File: src/rtl/dmem_pkg.sv
`default_nettype none
// ============================================================================
//  Module      : dmem_pkg
//  Description : Shared types for the data-memory write buffer: the buffered
//                store entry, byte-lane mask constants and the flush FSM
//                state encoding.
//  Revision    : 1.0  initial release
// ============================================================================
package dmem_pkg;

  // Word address width carried in an entry; wide enough for any RAM depth.
  // The top level zero-extends its AW-bit word index into this field.
  localparam int unsigned WADDR_W = 30;

  localparam logic [3:0] MASK_WORD = 4'b1111;
  localparam logic [3:0] MASK_B0   = 4'b0001;
  localparam logic [3:0] MASK_B1   = 4'b0010;
  localparam logic [3:0] MASK_B2   = 4'b0100;
  localparam logic [3:0] MASK_B3   = 4'b1000;

  typedef struct packed {
    logic [WADDR_W-1:0] addr;
    logic [31:0]        data;
    logic [3:0]         mask;
  } entry_t;

  typedef enum logic [0:0] {
    RUN   = 1'b0,
    FLUSH = 1'b1
  } state_t;

endpackage
`default_nettype wire

File: src/rtl/dmem_wbuf_if.sv
`default_nettype none
// ============================================================================
//  Module      : dmem_wbuf_if
//  Description : Core <-> data-memory bus.
//                master (core)   : drives MemWrite, ByteEn, Flush, ALUResult,
//                                  WriteData; receives ReadData, Stall, Empty
//                slave  (memory) : the reverse
//  Revision    : 1.0  initial release
// ============================================================================
interface dmem_wbuf_if;
  logic        MemWrite;
  logic        ByteEn;
  logic        Flush;
  logic [31:0] ALUResult;
  logic [31:0] WriteData;
  logic [31:0] ReadData;
  logic        Stall;
  logic        Empty;

  modport master (
    output MemWrite, ByteEn, Flush, ALUResult, WriteData,
    input  ReadData, Stall, Empty
  );

  modport slave (
    input  MemWrite, ByteEn, Flush, ALUResult, WriteData,
    output ReadData, Stall, Empty
  );
endinterface
`default_nettype wire

File: src/rtl/dmem_wbuf_fifo.sv
`default_nettype none
// ============================================================================
//  Module      : wbuf_fifo
//  Description : Circular store buffer. Holds DEPTH entries, tracks head,
//                tail and count, and exposes every slot plus a per-slot valid
//                vector so the top level can forward load data.
//  Ports       : clk, reset (sync, active-low)
//                i_push  - append i_entry at the tail
//                i_pop   - retire the head entry
//                i_merge - fold i_entry into the newest entry (coalescing)
//                o_entries / o_valid / o_head / o_count - buffer state
//  Revision    : 1.0  initial release
// ============================================================================
module wbuf_fifo
  import dmem_pkg::*;
#(
  parameter  int DEPTH = 4,
  localparam int PW    = $clog2(DEPTH),
  localparam int CW    = PW + 1
) (
  input  wire logic   clk,
  input  wire logic   reset,
  input  wire logic   i_push,
  input  wire logic   i_pop,
  input  wire logic   i_merge,
  input  wire entry_t i_entry,
  output entry_t      o_entries [DEPTH],
  output logic [DEPTH-1:0] o_valid,
  output logic [PW-1:0]    o_head,
  output logic [CW-1:0]    o_count
);

  entry_t        r_mem [DEPTH];
  logic [PW-1:0] r_head;
  logic [PW-1:0] r_tail;
  logic [CW-1:0] r_count;
  logic [PW-1:0] w_newest;
  entry_t        w_merged;

  assign w_newest = r_tail - PW'(1);

  // Newest entry with the incoming lanes laid over it.
  always_comb begin
    w_merged      = r_mem[w_newest];
    w_merged.mask = w_merged.mask | i_entry.mask;
    for (int l = 0; l < 4; l++) begin
      if (i_entry.mask[l]) w_merged.data[8*l +: 8] = i_entry.data[8*l +: 8];
    end
  end

  always_ff @(posedge clk) begin
    if (!reset) begin
      r_head  <= '0;
      r_tail  <= '0;
      r_count <= '0;
    end else begin
      if (i_push) begin
        r_mem[r_tail] <= i_entry;
        r_tail        <= r_tail + PW'(1);
      end
      if (i_merge) r_mem[w_newest] <= w_merged;
      if (i_pop)   r_head <= r_head + PW'(1);
      case ({i_push, i_pop})
        2'b10:   r_count <= r_count + CW'(1);
        2'b01:   r_count <= r_count - CW'(1);
        default: r_count <= r_count;
      endcase
    end
  end

  // A slot is live when its distance from the head is below the count.
  always_comb begin
    logic [PW-1:0] v_off;
    o_valid = '0;
    for (int j = 0; j < DEPTH; j++) begin
      v_off      = PW'(j) - r_head;
      o_valid[j] = ({1'b0, v_off} < r_count);
    end
  end

  assign o_entries = r_mem;
  assign o_head    = r_head;
  assign o_count   = r_count;

endmodule
`default_nettype wire

File: src/rtl/dmem_wbuf.sv
`default_nettype none
// ============================================================================
//  Module      : dmem_wbuf
//  Description : Data-memory stage with a posted write buffer. Stores are
//                queued and drained into the RAM one per cycle; loads merge
//                queued bytes over the RAM word so the core sees ordinary
//                single-cycle memory. Stall only on a full buffer or flush.
//  Ports       : clk, reset (sync, active-low), bus (dmem_wbuf_if.slave)
//  Config      : WBUF_COALESCE_EN - merge a store into the newest entry when
//                its word address matches instead of pushing a new entry.
//  Revision    : 1.0  initial release
// ============================================================================
module dmem_wbuf
  import dmem_pkg::*;
#(
  parameter int DEPTH     = 4,
  parameter int MEM_WORDS = 64
) (
  input wire logic    clk,
  input wire logic    reset,
  dmem_wbuf_if.slave  bus
);

  localparam int AW = $clog2(MEM_WORDS);
  localparam int PW = $clog2(DEPTH);
  localparam int CW = PW + 1;

  logic [AW-1:0]    w_word;
  entry_t           w_entry;
  entry_t           w_entries [DEPTH];
  logic [DEPTH-1:0] w_valid;
  logic [PW-1:0]    w_head;
  logic [CW-1:0]    w_count;
  logic             w_empty, w_full, w_pop, w_hit, w_stall;
  logic             w_accept, w_push, w_merge;
  logic [31:0]      w_rdata;
  logic [31:0]      r_ram [MEM_WORDS];
  state_t           r_state;
  logic             w_unused;

  assign w_word   = bus.ALUResult[AW+1:2];
  assign w_unused = ^bus.ALUResult[31:AW+2];

  always_comb begin
    w_entry.addr = WADDR_W'(w_word);
    w_entry.data = bus.WriteData;
    w_entry.mask = MASK_WORD;
    if (bus.ByteEn) begin
      w_entry.data = {4{bus.WriteData[7:0]}};
      case (bus.ALUResult[1:0])
        2'd0: w_entry.mask = MASK_B0;
        2'd1: w_entry.mask = MASK_B1;
        2'd2: w_entry.mask = MASK_B2;
        2'd3: w_entry.mask = MASK_B3;
      endcase
    end
  end

  assign w_empty = (w_count == '0);
  assign w_full  = (w_count == CW'(DEPTH));
  // Contents are discarded, not committed, while reset is held.
  assign w_pop   = !w_empty && reset;

`ifdef WBUF_COALESCE_EN
  logic [PW-1:0] w_newest;
  assign w_newest = w_head + PW'(w_count - CW'(1));
  // The newest entry cannot absorb a store if it is the head leaving now.
  assign w_hit = !w_empty && (w_entries[w_newest].addr == w_entry.addr)
                 && !((w_count == CW'(1)) && w_pop);
`else
  assign w_hit = 1'b0;
`endif

  always_comb begin
    w_stall = 1'b0;
    case (r_state)
      RUN:   w_stall = bus.MemWrite && w_full && !w_hit;
      FLUSH: w_stall = !w_empty;
    endcase
  end

  assign w_accept = bus.MemWrite && !w_stall;
  assign w_push   = w_accept && !w_hit;
  assign w_merge  = w_accept && w_hit;

  wbuf_fifo #(.DEPTH(DEPTH)) u_fifo (
    .clk       (clk),
    .reset     (reset),
    .i_push    (w_push),
    .i_pop     (w_pop),
    .i_merge   (w_merge),
    .i_entry   (w_entry),
    .o_entries (w_entries),
    .o_valid   (w_valid),
    .o_head    (w_head),
    .o_count   (w_count)
  );

  // Flush FSM; an empty buffer never enters FLUSH, so it costs no stall.
  always_ff @(posedge clk) begin
    if (!reset) begin
      r_state <= RUN;
    end else begin
      case (r_state)
        RUN:   if (bus.Flush && !w_empty) r_state <= FLUSH;
        FLUSH: if (w_empty)               r_state <= RUN;
      endcase
    end
  end

  // Head entry commits under its byte mask.
  always_ff @(posedge clk) begin
    if (w_pop) begin
      for (int l = 0; l < 4; l++) begin
        if (w_entries[w_head].mask[l])
          r_ram[w_entries[w_head].addr[AW-1:0]][8*l +: 8] <= w_entries[w_head].data[8*l +: 8];
      end
    end
  end

  // Forwarding walks oldest to newest so the youngest store wins each lane.
  always_comb begin
    logic [PW-1:0] v_idx;
    w_rdata = r_ram[w_word];
    for (int k = 0; k < DEPTH; k++) begin
      v_idx = w_head + PW'(k);
      if (w_valid[v_idx] && (w_entries[v_idx].addr == w_entry.addr)) begin
        for (int l = 0; l < 4; l++) begin
          if (w_entries[v_idx].mask[l]) w_rdata[8*l +: 8] = w_entries[v_idx].data[8*l +: 8];
        end
      end
    end
  end

  assign bus.ReadData = w_rdata;
  assign bus.Stall    = w_stall;
  assign bus.Empty    = w_empty;

endmodule
`default_nettype wire

File: src/flat_wrapper.sv
// flat-port wrapper written by rule: the top's interface ports become plain ports
module dmem_wbuf_flat import dmem_pkg::*;
#(
  parameter int DEPTH     = 4,
  parameter int MEM_WORDS = 64
)
  (clk, reset, bus_MemWrite, bus_ByteEn, bus_Flush, bus_ALUResult, bus_WriteData, bus_ReadData, bus_Stall, bus_Empty);
  dmem_wbuf_if bus_i ();
  input wire logic clk;
  input wire logic reset;
  input wire logic [$bits(bus_i.MemWrite)-1:0] bus_MemWrite;
  input wire logic [$bits(bus_i.ByteEn)-1:0] bus_ByteEn;
  input wire logic [$bits(bus_i.Flush)-1:0] bus_Flush;
  input wire logic [$bits(bus_i.ALUResult)-1:0] bus_ALUResult;
  input wire logic [$bits(bus_i.WriteData)-1:0] bus_WriteData;
  output wire logic [$bits(bus_i.ReadData)-1:0] bus_ReadData;
  output wire logic [$bits(bus_i.Stall)-1:0] bus_Stall;
  output wire logic [$bits(bus_i.Empty)-1:0] bus_Empty;
  assign bus_i.MemWrite = bus_MemWrite;
  assign bus_i.ByteEn = bus_ByteEn;
  assign bus_i.Flush = bus_Flush;
  assign bus_i.ALUResult = bus_ALUResult;
  assign bus_i.WriteData = bus_WriteData;
  assign bus_ReadData = bus_i.ReadData;
  assign bus_Stall = bus_i.Stall;
  assign bus_Empty = bus_i.Empty;
  dmem_wbuf #(.DEPTH(DEPTH), .MEM_WORDS(MEM_WORDS)) u_core (.clk(clk), .reset(reset), .bus(bus_i));
endmodule
File: config.mk
export PLATFORM = asap7
export DESIGN_NAME = dmem_wbuf_flat
export DESIGN_NICKNAME = d
export VERILOG_FILES = /design/src/rtl/dmem_pkg.sv /design/src/rtl/dmem_wbuf_if.sv /design/src/rtl/dmem_wbuf_fifo.sv /design/src/rtl/dmem_wbuf.sv /design/src/flat_wrapper.sv
export SDC_FILE = /design/constraint.sdc
export NUM_CORES = 2
export LEC_CHECK = 0
export BUFFER_PORTS_ARGS = -buffer_cell BUFx2_ASAP7_75t_R
export CAP_MARGIN = 20
export CORE_MARGIN = 2
export CORE_UTILIZATION = 40
export CORNER = TC
export DETAILED_ROUTE_END_ITERATION = 7
export SYNTH_ARGS = -nofsm -noshare
export SYNTH_HDL_FRONTEND = slang
export SYNTH_SLANG_ARGS = --single-unit
export TNS_END_PERCENT = 100
File: constraint.sdc
# times in ps, capacitances in fF
create_clock -name clk -period 630 [get_ports clk]
set_clock_uncertainty 5 [all_clocks]
set_input_delay 31.5 -clock clk [delete_from_list [all_inputs] [get_ports clk]]
set_output_delay 31.5 -clock clk [all_outputs]
set_load 5 [all_outputs]
File: asap7_excerpts/config.mk
# From asap7/config.mk (excerpt)
# The design's config.mk overrides what is set with ?=.
export DONT_USE_CELLS          = *x1p*_ASAP7* *xp*_ASAP7*
export DONT_USE_CELLS          += SDF* ICG*
export MIN_ROUTING_LAYER       ?= M2
export MIN_CLK_ROUTING_LAYER   ?= M4
export MAX_ROUTING_LAYER       ?= M7
File: asap7_excerpts/tech.lef
# From asap7/lef/asap7_tech_1x_201209.lef (excerpt)
LAYER M1
  TYPE ROUTING ;
  DIRECTION VERTICAL ;
  PITCH 0.036 ;
  WIDTH 0.018 ;
END M1
LAYER M2
  TYPE ROUTING ;
  DIRECTION HORIZONTAL ;
  WIDTH 0.018 ;
  PITCH 0.045 0.036 ;
END M2
LAYER M3
  TYPE ROUTING ;
  DIRECTION VERTICAL ;
  PITCH 0.036 ;
  WIDTH 0.018 ;
END M3
LAYER M4
  TYPE ROUTING ;
  DIRECTION HORIZONTAL ;
  PITCH 0.048 ;
  WIDTH 0.024 ;
END M4
LAYER M5
  TYPE ROUTING ;
  DIRECTION VERTICAL ;
  PITCH 0.048 ;
  WIDTH 0.024 ;
END M5
LAYER M6
  TYPE ROUTING ;
  DIRECTION HORIZONTAL ;
  PITCH 0.064 ;
  WIDTH 0.032 ;
END M6
LAYER M7
  TYPE ROUTING ;
  DIRECTION VERTICAL ;
  PITCH 0.064 ;
  WIDTH 0.032 ;
  TYPE ROUTING ;
  DIRECTION VERTICAL ;
END M7
# From asap7/lef/asap7sc7p5t_28_R_1x_220121a.lef (excerpt)
SITE asap7sc7p5t
  CLASS CORE ;
  SIZE 0.054 BY 0.270 ;
END asap7sc7p5t
File: asap7_excerpts/setRC.tcl
# From asap7/setRC.tcl (excerpt)
# Resistance in kohm and capacitance in fF, per um of wire. Final timing uses extracted values instead.
set_layer_rc -layer M2 -resistance 4.62311E-02 -capacitance 1.84542E-01
set_layer_rc -layer M3 -resistance 3.63251E-02 -capacitance 1.53955E-01
set_layer_rc -layer M4 -resistance 2.03083E-02 -capacitance 1.89434E-01
set_layer_rc -layer M5 -resistance 1.93005E-02 -capacitance 1.71593E-01
set_layer_rc -layer M6 -resistance 1.18619E-02 -capacitance 1.76146E-01
set_layer_rc -layer M7 -resistance 1.25311E-02 -capacitance 1.47030E-01
set_wire_rc -signal -resistance 3.23151E-02 -capacitance 1.73323E-01
set_wire_rc -clock -resistance 5.13971E-02 -capacitance 1.44549E-01
File: asap7_excerpts/cells.lib
/* Parts of the Liberty data used for synthesis and timing (excerpt, values as in the source).
   Cells: for some kinds of gate, the type with the most total area after synthesis. It also covers
   part of the worst setup path after layout. Some of that path's arcs have their delay table, with
   only the index points near the path's slews and loads. Where several tables fit an arc's edges,
   the slowest sets its delay; tables that set no delay on this path are left out. Units and nominal
   conditions, the same in each file, are given once. Other cells, attributes and tables are
   omitted. */
/* asap7/lib/NLDM/asap7sc7p5t_AO_RVT_TT_nldm_211120.lib.gz */
library (asap7sc7p5t_AO_RVT_TT_nldm_211120) {
  delay_model : table_lookup;
  capacitive_load_unit (1,ff);
  leakage_power_unit : "1pW";
  time_unit : "1ps";
  voltage_unit : "1V";
  nom_temperature : 25;
  nom_voltage : 0.7;
  operating_conditions (PVT_0P7V_25C) {
    process : 1;
    temperature : 25;
    voltage : 0.7;
  }
  lu_table_template (delay_template_7x7_x1) {
    variable_1 : input_net_transition;
    variable_2 : total_output_net_capacitance;
  }
  cell (AO221x1_ASAP7_75t_R) {
    area : 0.1458;
    pin (Y) {
      direction : output;
      function : "(A1 * A2) + (B1 * B2) + (C)";
      max_capacitance : 46.08;
      timing () {
        related_pin : "A1";
        timing_sense : positive_unate;
        timing_type : combinational;
        when : "(A2 * B1 * !B2 * !C)";
        cell_fall (delay_template_7x7_x1) {
          index_1 ("20, 40");
          index_2 ("0.72, 1.44, 2.88");
          values ( \
            "32.0671, 35.6536, 41.5756", \
            "35.7543, 39.3715, 45.3258" \
          );
        }
      }
    }
    pin (A1) {
      direction : input;
      capacitance : 0.47191;
    }
    pin (A2) {
      direction : input;
      capacitance : 0.437606;
    }
    pin (B1) {
      direction : input;
      capacitance : 0.517836;
    }
    pin (B2) {
      direction : input;
      capacitance : 0.484954;
    }
    pin (C) {
      direction : input;
      capacitance : 0.481658;
    }
  }
}
/* asap7/lib/NLDM/asap7sc7p5t_INVBUF_RVT_TT_nldm_220122.lib.gz */
library (asap7sc7p5t_INVBUF_RVT_TT_nldm_211120) {
  lu_table_template (delay_template_7x7_x1) {
    variable_1 : input_net_transition;
    variable_2 : total_output_net_capacitance;
  }
  cell (BUFx2_ASAP7_75t_R) {
    area : 0.0729;
    leakage_power () {
      value : 136.426;
    }
    pin (Y) {
      direction : output;
      function : "A";
      max_capacitance : 92.16;
      timing () {
        related_pin : "A";
        timing_sense : positive_unate;
        timing_type : combinational;
        cell_fall (delay_template_7x7_x1) {
          index_1 ("5, 10");
          index_2 ("1.44, 2.88, 5.76");
          values ( \
            "18.469, 21.5177, 26.7805", \
            "20.1543, 23.2247, 28.4881" \
          );
        }
      }
    }
    pin (A) {
      direction : input;
      capacitance : 0.534279;
    }
  }
}
/* asap7/lib/NLDM/asap7sc7p5t_OA_RVT_TT_nldm_211120.lib.gz */
library (asap7sc7p5t_OA_RVT_TT_nldm_211120) {
  lu_table_template (delay_template_7x7_x1) {
    variable_1 : input_net_transition;
    variable_2 : total_output_net_capacitance;
  }
  cell (OA211x2_ASAP7_75t_R) {
    area : 0.11664;
    pin (Y) {
      direction : output;
      function : "(A1 * B * C) + (A2 * B * C)";
      max_capacitance : 92.16;
      timing () {
        related_pin : "A2";
        timing_sense : positive_unate;
        timing_type : combinational;
        cell_fall (delay_template_7x7_x1) {
          index_1 ("20, 40");
          index_2 ("1.44, 2.88");
          values ( \
            "35.7935, 39.7477", \
            "42.454, 46.3592" \
          );
        }
      }
    }
    pin (A1) {
      direction : input;
      capacitance : 0.488092;
    }
    pin (A2) {
      direction : input;
      capacitance : 0.516908;
    }
    pin (B) {
      direction : input;
      capacitance : 0.393812;
    }
    pin (C) {
      direction : input;
      capacitance : 0.404454;
    }
  }
  cell (OA21x2_ASAP7_75t_R) {
    area : 0.10206;
    leakage_power () {
      value : 177.822;
    }
    pin (Y) {
      direction : output;
      function : "(A1 * B) + (A2 * B)";
      max_capacitance : 92.16;
    }
    pin (A1) {
      direction : input;
      capacitance : 0.554684;
    }
    pin (A2) {
      direction : input;
      capacitance : 0.584891;
    }
    pin (B) {
      direction : input;
      capacitance : 0.572654;
    }
  }
}
/* asap7/lib/NLDM/asap7sc7p5t_SEQ_RVT_TT_nldm_220123.lib */
library (asap7sc7p5t_SEQ_RVT_TT_nldm_220123) {
  cell (DFFHQNx1_ASAP7_75t_R) {
    area : 0.2916;
    leakage_power () {
      value : 229.737;
    }
    pin (QN) {
      direction : output;
      function : "IQN";
      max_capacitance : 46.08;
    }
    pin (CLK) {
      direction : input;
      capacitance : 0.474736;
    }
    pin (D) {
      direction : input;
      capacitance : 0.558822;
    }
    ff (IQN,IQNN) {
      clocked_on : "CLK";
      next_state : "!D";
    }
  }
}
/* asap7/lib/NLDM/asap7sc7p5t_SIMPLE_RVT_TT_nldm_211120.lib.gz */
library (asap7sc7p5t_SIMPLE_RVT_TT_nldm_211120) {
  lu_table_template (delay_template_7x7_x1) {
    variable_1 : input_net_transition;
    variable_2 : total_output_net_capacitance;
  }
  cell (NAND2x1_ASAP7_75t_R) {
    area : 0.08748;
    leakage_power () {
      value : 91.2355;
    }
    pin (Y) {
      direction : output;
      function : "(!A) + (!B)";
      max_capacitance : 46.08;
    }
    pin (A) {
      direction : input;
      capacitance : 0.990183;
    }
    pin (B) {
      direction : input;
      capacitance : 0.990331;
    }
  }
  cell (OR3x1_ASAP7_75t_R) {
    area : 0.08748;
    pin (Y) {
      direction : output;
      function : "(A) + (B) + (C)";
      max_capacitance : 46.08;
      timing () {
        related_pin : "A";
        timing_sense : positive_unate;
        timing_type : combinational;
        cell_fall (delay_template_7x7_x1) {
          index_1 ("20, 40");
          index_2 ("2.88, 5.76");
          values ( \
            "39.1567, 49.4658", \
            "44.7739, 55.0552" \
          );
        }
      }
    }
    pin (A) {
      direction : input;
      capacitance : 0.591509;
    }
    pin (B) {
      direction : input;
      capacitance : 0.553062;
    }
    pin (C) {
      direction : input;
      capacitance : 0.553348;
    }
  }
}
### Cells and area after synthesis, for the excerpt's cell types

Cells by type:

| cell | count | total area (um^2) |
|---|---|---|
| DFFHQNx1 | 2,224 | 648.518 |
| NAND2x1 | 2,961 | 259.028 |
| OA21x2 | 2,306 | 235.350 |
| OA211x2 | 890 | 103.810 |
| BUFx2 | 851 | 62.038 |
| OR3x1 | 313 | 27.381 |
| AO221x1 | 35 | 5.103 |
| types not in the excerpt (37) | 3,052 | 267.587 |
| all cells | 12,632 | 1,608.816 |

### Slew, load and delay along the final worst setup path

Loads are pin plus wire capacitance. Wire resistance can move a delay away from a plain table lookup.

| launch | value |
|---|---|
| path kind | input to output |
| arrival at the input port | 31.5 ps |

Arc by arc:

| cell | arc | transitions | wire delay to the input (ps) | slew at the input (ps) | fanout | output load (fF) | cell delay (ps) |
|---|---|---|---|---|---|---|---|
| BUFx2 | A -> Y | fall -> fall | 0.0 | 0.2 | 1 | 0.89 | 15.7 |
| BUFx8 | A -> Y | fall -> fall | 0.1 | 7.7 | 33 | 54.19 | 35.1 |
| BUFx10 | A -> Y | fall -> fall | 47.9 | 155.1 | 98 | 83.28 | 66.3 |
| BUFx3 | A -> Y | fall -> fall | 86.8 | 276.2 | 12 | 10.14 | 73.6 |
| OA211x2 | A2 -> Y | fall -> fall | 0.7 | 35.4 | 1 | 0.63 | 38.7 |
| OR5x1 | E -> Y | fall -> fall | 0.0 | 15.0 | 1 | 0.93 | 48.7 |
| AND3x1 | C -> Y | fall -> fall | 0.1 | 20.2 | 1 | 2.89 | 27.8 |
| OR3x1 | A -> Y | fall -> fall | 1.0 | 24.0 | 1 | 3.68 | 42.6 |
| AO221x1 | A1 -> Y | fall -> fall | 1.2 | 33.6 | 1 | 0.69 | 34.4 |
| AO21x1 | A2 -> Y | fall -> fall | 0.1 | 13.7 | 1 | 1.37 | 24.1 |
| BUFx3 | A -> Y | fall -> fall | 0.2 | 14.3 | 1 | 5.35 | 24.8 |

| at the end point | value |
|---|---|
| arrival | 602.5 ps |
| data required time | 593.5 ps |
| slack | -9.0 ps |

==> results.cfg <==
[power]
cellLeakagePower_nw = 1660
power_mw = 13.5
ir_drop_uv = 4070
power_density_nw_per_um2 = 8120

[setup_path]
crit_type = input pin to primary output
cp_slowest_stage_delay_ps = 74
crit_chain = BUFx2 -> BUFx8 -> BUFx10 -> BUFx3 -> OA211x2 -> OR5x1 -> AND3x1 -> OR3x1 -> AO221x1 -> AO21x1 -> BUFx3
crit_family = buffers and inverters
start_kind = input pin
worstPathMaxFanout = 98
required_ps = 594
arrival_ps = 602
critPathBufInv = 5
cp_common_cell = BUFx3
cp_slowest_cell = BUFx3
worstSetupEndpointType = primary output

[synthesis]
ys_types = 44
ys_seq_elements = 2224
syn_inst = 12600
synth_top_area_share_pct = 40.3
async_reset_ff_share_pct = 0
yosysSeqAreaShare_pct = 40.3
avgSynthCellArea_um2 = 0.127
synth_fp_nets = 12700
synth_top_area_cell = DFFHQNx1
synth_area_leaders = DFFHQNx1 40%, NAND2x1 16%, OA21x2 15%, OA211x2 6.5%, BUFx2 3.9%
synth_flop_cell = DFFHQNx1
synth.most_common_cell = NAND2x1
yosys_warnings = 1
synth_common_cells = 2961 x NAND2x1, 2306 x OA21x2, 2224 x DFFHQNx1
syn_area_um2 = 1610

[detailed_routing]
wl_per_cell_um = 3.27
vias = 113000
ant_nets = 0
drt_drc_violations_left = 0
wl_m3_mm = 20.5
dr.first_iter.drc_count = 2673
wl_mm = 42.1
via_per_inst = 8.76
m2_length_mm = 16.5
wl_m4_mm = 4.18
first_pass_iters = 5

[sta]
final.setup.worst_slack_ps = -8.97
post-route-period-util_pct = 101
fin_hold_ws_ps = 30.8
setup_tns_ps = -16.9
rsz0062_at_grt = true
max_slew_margin_pct = 10.6
setup_violations = 6
worstMarginPinSlew_ps = 286
min_period_ps = 639
max_freq_ghz = 1.57
drv_slew = 0
hold_viol = 0

[placement]
io_buffer_count = 78
placedCellCount = 12300
postPlaceCellArea_um2 = 1560
globalplace.congestion = 0.584
dp_slack_ps = 34.9
dp_hpwl_mm = 25.9

[final_layout]
finalNonFillerCells = 12900
diodes = 0
nNetsFinal = 12200
drive_above_1_share_pct = 40.1
final_util_pct = 41.4
final_area_um2 = 1660
syn_to_final_growth_pct = 3.10

[clocking]
clk_pin_slew_ps = 19
clockRootBuffer = BUFx16f
cts_tree = built
clk_latency_ps = 137
htree_num_levels = 3
clkSinkCount = 2224
cts_max_path_buffers = 4
cts_made_buffers = 125

[floorplan]
die_x_um = 67.4
die_h_um = 67.4
coreArea_um2 = 4000
fp-row-count = 234
dieArea_um2 = 4550
ios = 103
start_util_pct = 40.2

[flow_run]
maxCapViolCount = 0

[global_routing]
grt_max_degree = 101
first_global_vias = 96400
overflow = 0
grt_first_pass_wirelength_mm = 60.3
grtUsageTotal_pct = 10.6

[min_path]
holdCritPathClass = input pin to flop

[status]
status = complete, but fails checks
violations = negative setup slack
## metal layers
metal  vias up  GRT usage, %  part of all wire [%]
M6           0             0                     0
M4         488          2.19                   9.9
M3        6509          21.9                    49
M7           -             0                     0
M1       41200             -                     -
M5           2          1.62                   2.2
M2       64600          25.6                    39
## worst paths after layout
check | start | to | slack, ps | cells past startpoint
worst max-delay path | bus_ALUResult[2] | bus_ReadData[19] | -9 | 11
worst min-delay path | bus_WriteData[30] | u_core.u_fifo.o_entries[100] | 31 | 8
worst max register to register | u_core.u_fifo.o_head[1] | u_core.r_ram[19][10] | 57 | 8
worst min register to register | u_core.r_ram[51][6] | u_core.r_ram[51][6] | 60 | 2
## placed cells by master, fill, tap and decap left out, drive strengths merged
master,count
AO21,510
OR3,313
OR5,23
NAND3,1
CKINVDC,8
NOR3,1
BUF,858
DFFHQN,2224
AND2,345
OA21,2306
AOI22,20
OA33,47
AOI211,140
AOI221,3
OR4,136
AND5,9
AO32,23
NAND2,2965
AOI21,79
AO221,35
XNOR2,17
AND3,40
OA22,3
AO33,43
NOR2,50
AO22,8
AO222,3
AND4,17
OR2,252
OA211,890
AO211,10
INV,759
OAI21,46
## what timing repair did
| action | in CTS | in global routing |
|---|---|---|
| resized for setup | 107 | 10 |
| hold buffers | 286 | 0 |
| endpoints found under the hold margin | 174 | 0 |
| endpoints found under the setup margin | 32 | 32 |
| setup buffers | 43 | 6 |
| pin swaps | 52 | 14 |
| gates cloned | 5 | 0 |
## flip-flops by register name (all words and copies together) (netlist names)
name	count
u_core.r_ram	2048
u_core.u_fifo.o_entries	168
u_core.u_fifo.o_count	3
u_core.u_fifo.o_head	2
u_core.u_fifo.r_tail	2
u_core.r_state	1
## layout make-up
class                   instances  area (um2)
clock buffers                 195        64.9
clock inverters                32        4.94
fillers                     18100        2340
inverters                     735        32.5
multi-input cells            8335         825
flip-flops and latches       2224         649
well taps                     704        20.5
repair buffers                663        62.7
## power by group
part / switching, mW / total [mW] / internal [mW] / leakage (nW)
clock network: 1.55 / 3.86 / 2.30 / 107
logic: 1.82 / 3.61 / 1.78 / 1080
registers: 0.506 / 6.00 / 5.50 / 476
total: 3.88 / 13.5 / 9.59 / 1660
## cell families (layout without fill, tap and decap cells)
logic type | count (synthesis) | count (layout) | synth area share, %
compound gates | 4163 | 4166 | 28.1
flops | 2224 | 2224 | 40.3
simple gates | 4152 | 4152 | 22.9
buf+inv | 2076 | 1625 | 8.59
xor+xnor | 17 | 17 | 0.170
## worst min-delay path, delay by kind of cell
| kind | cells | cell delay, ps |
|---|---|---|
| AOI/OAI and AO/OA | 2 | 46 |
| buffers and inverters | 6 | 107 |
(Power assumes the default switching activity.)
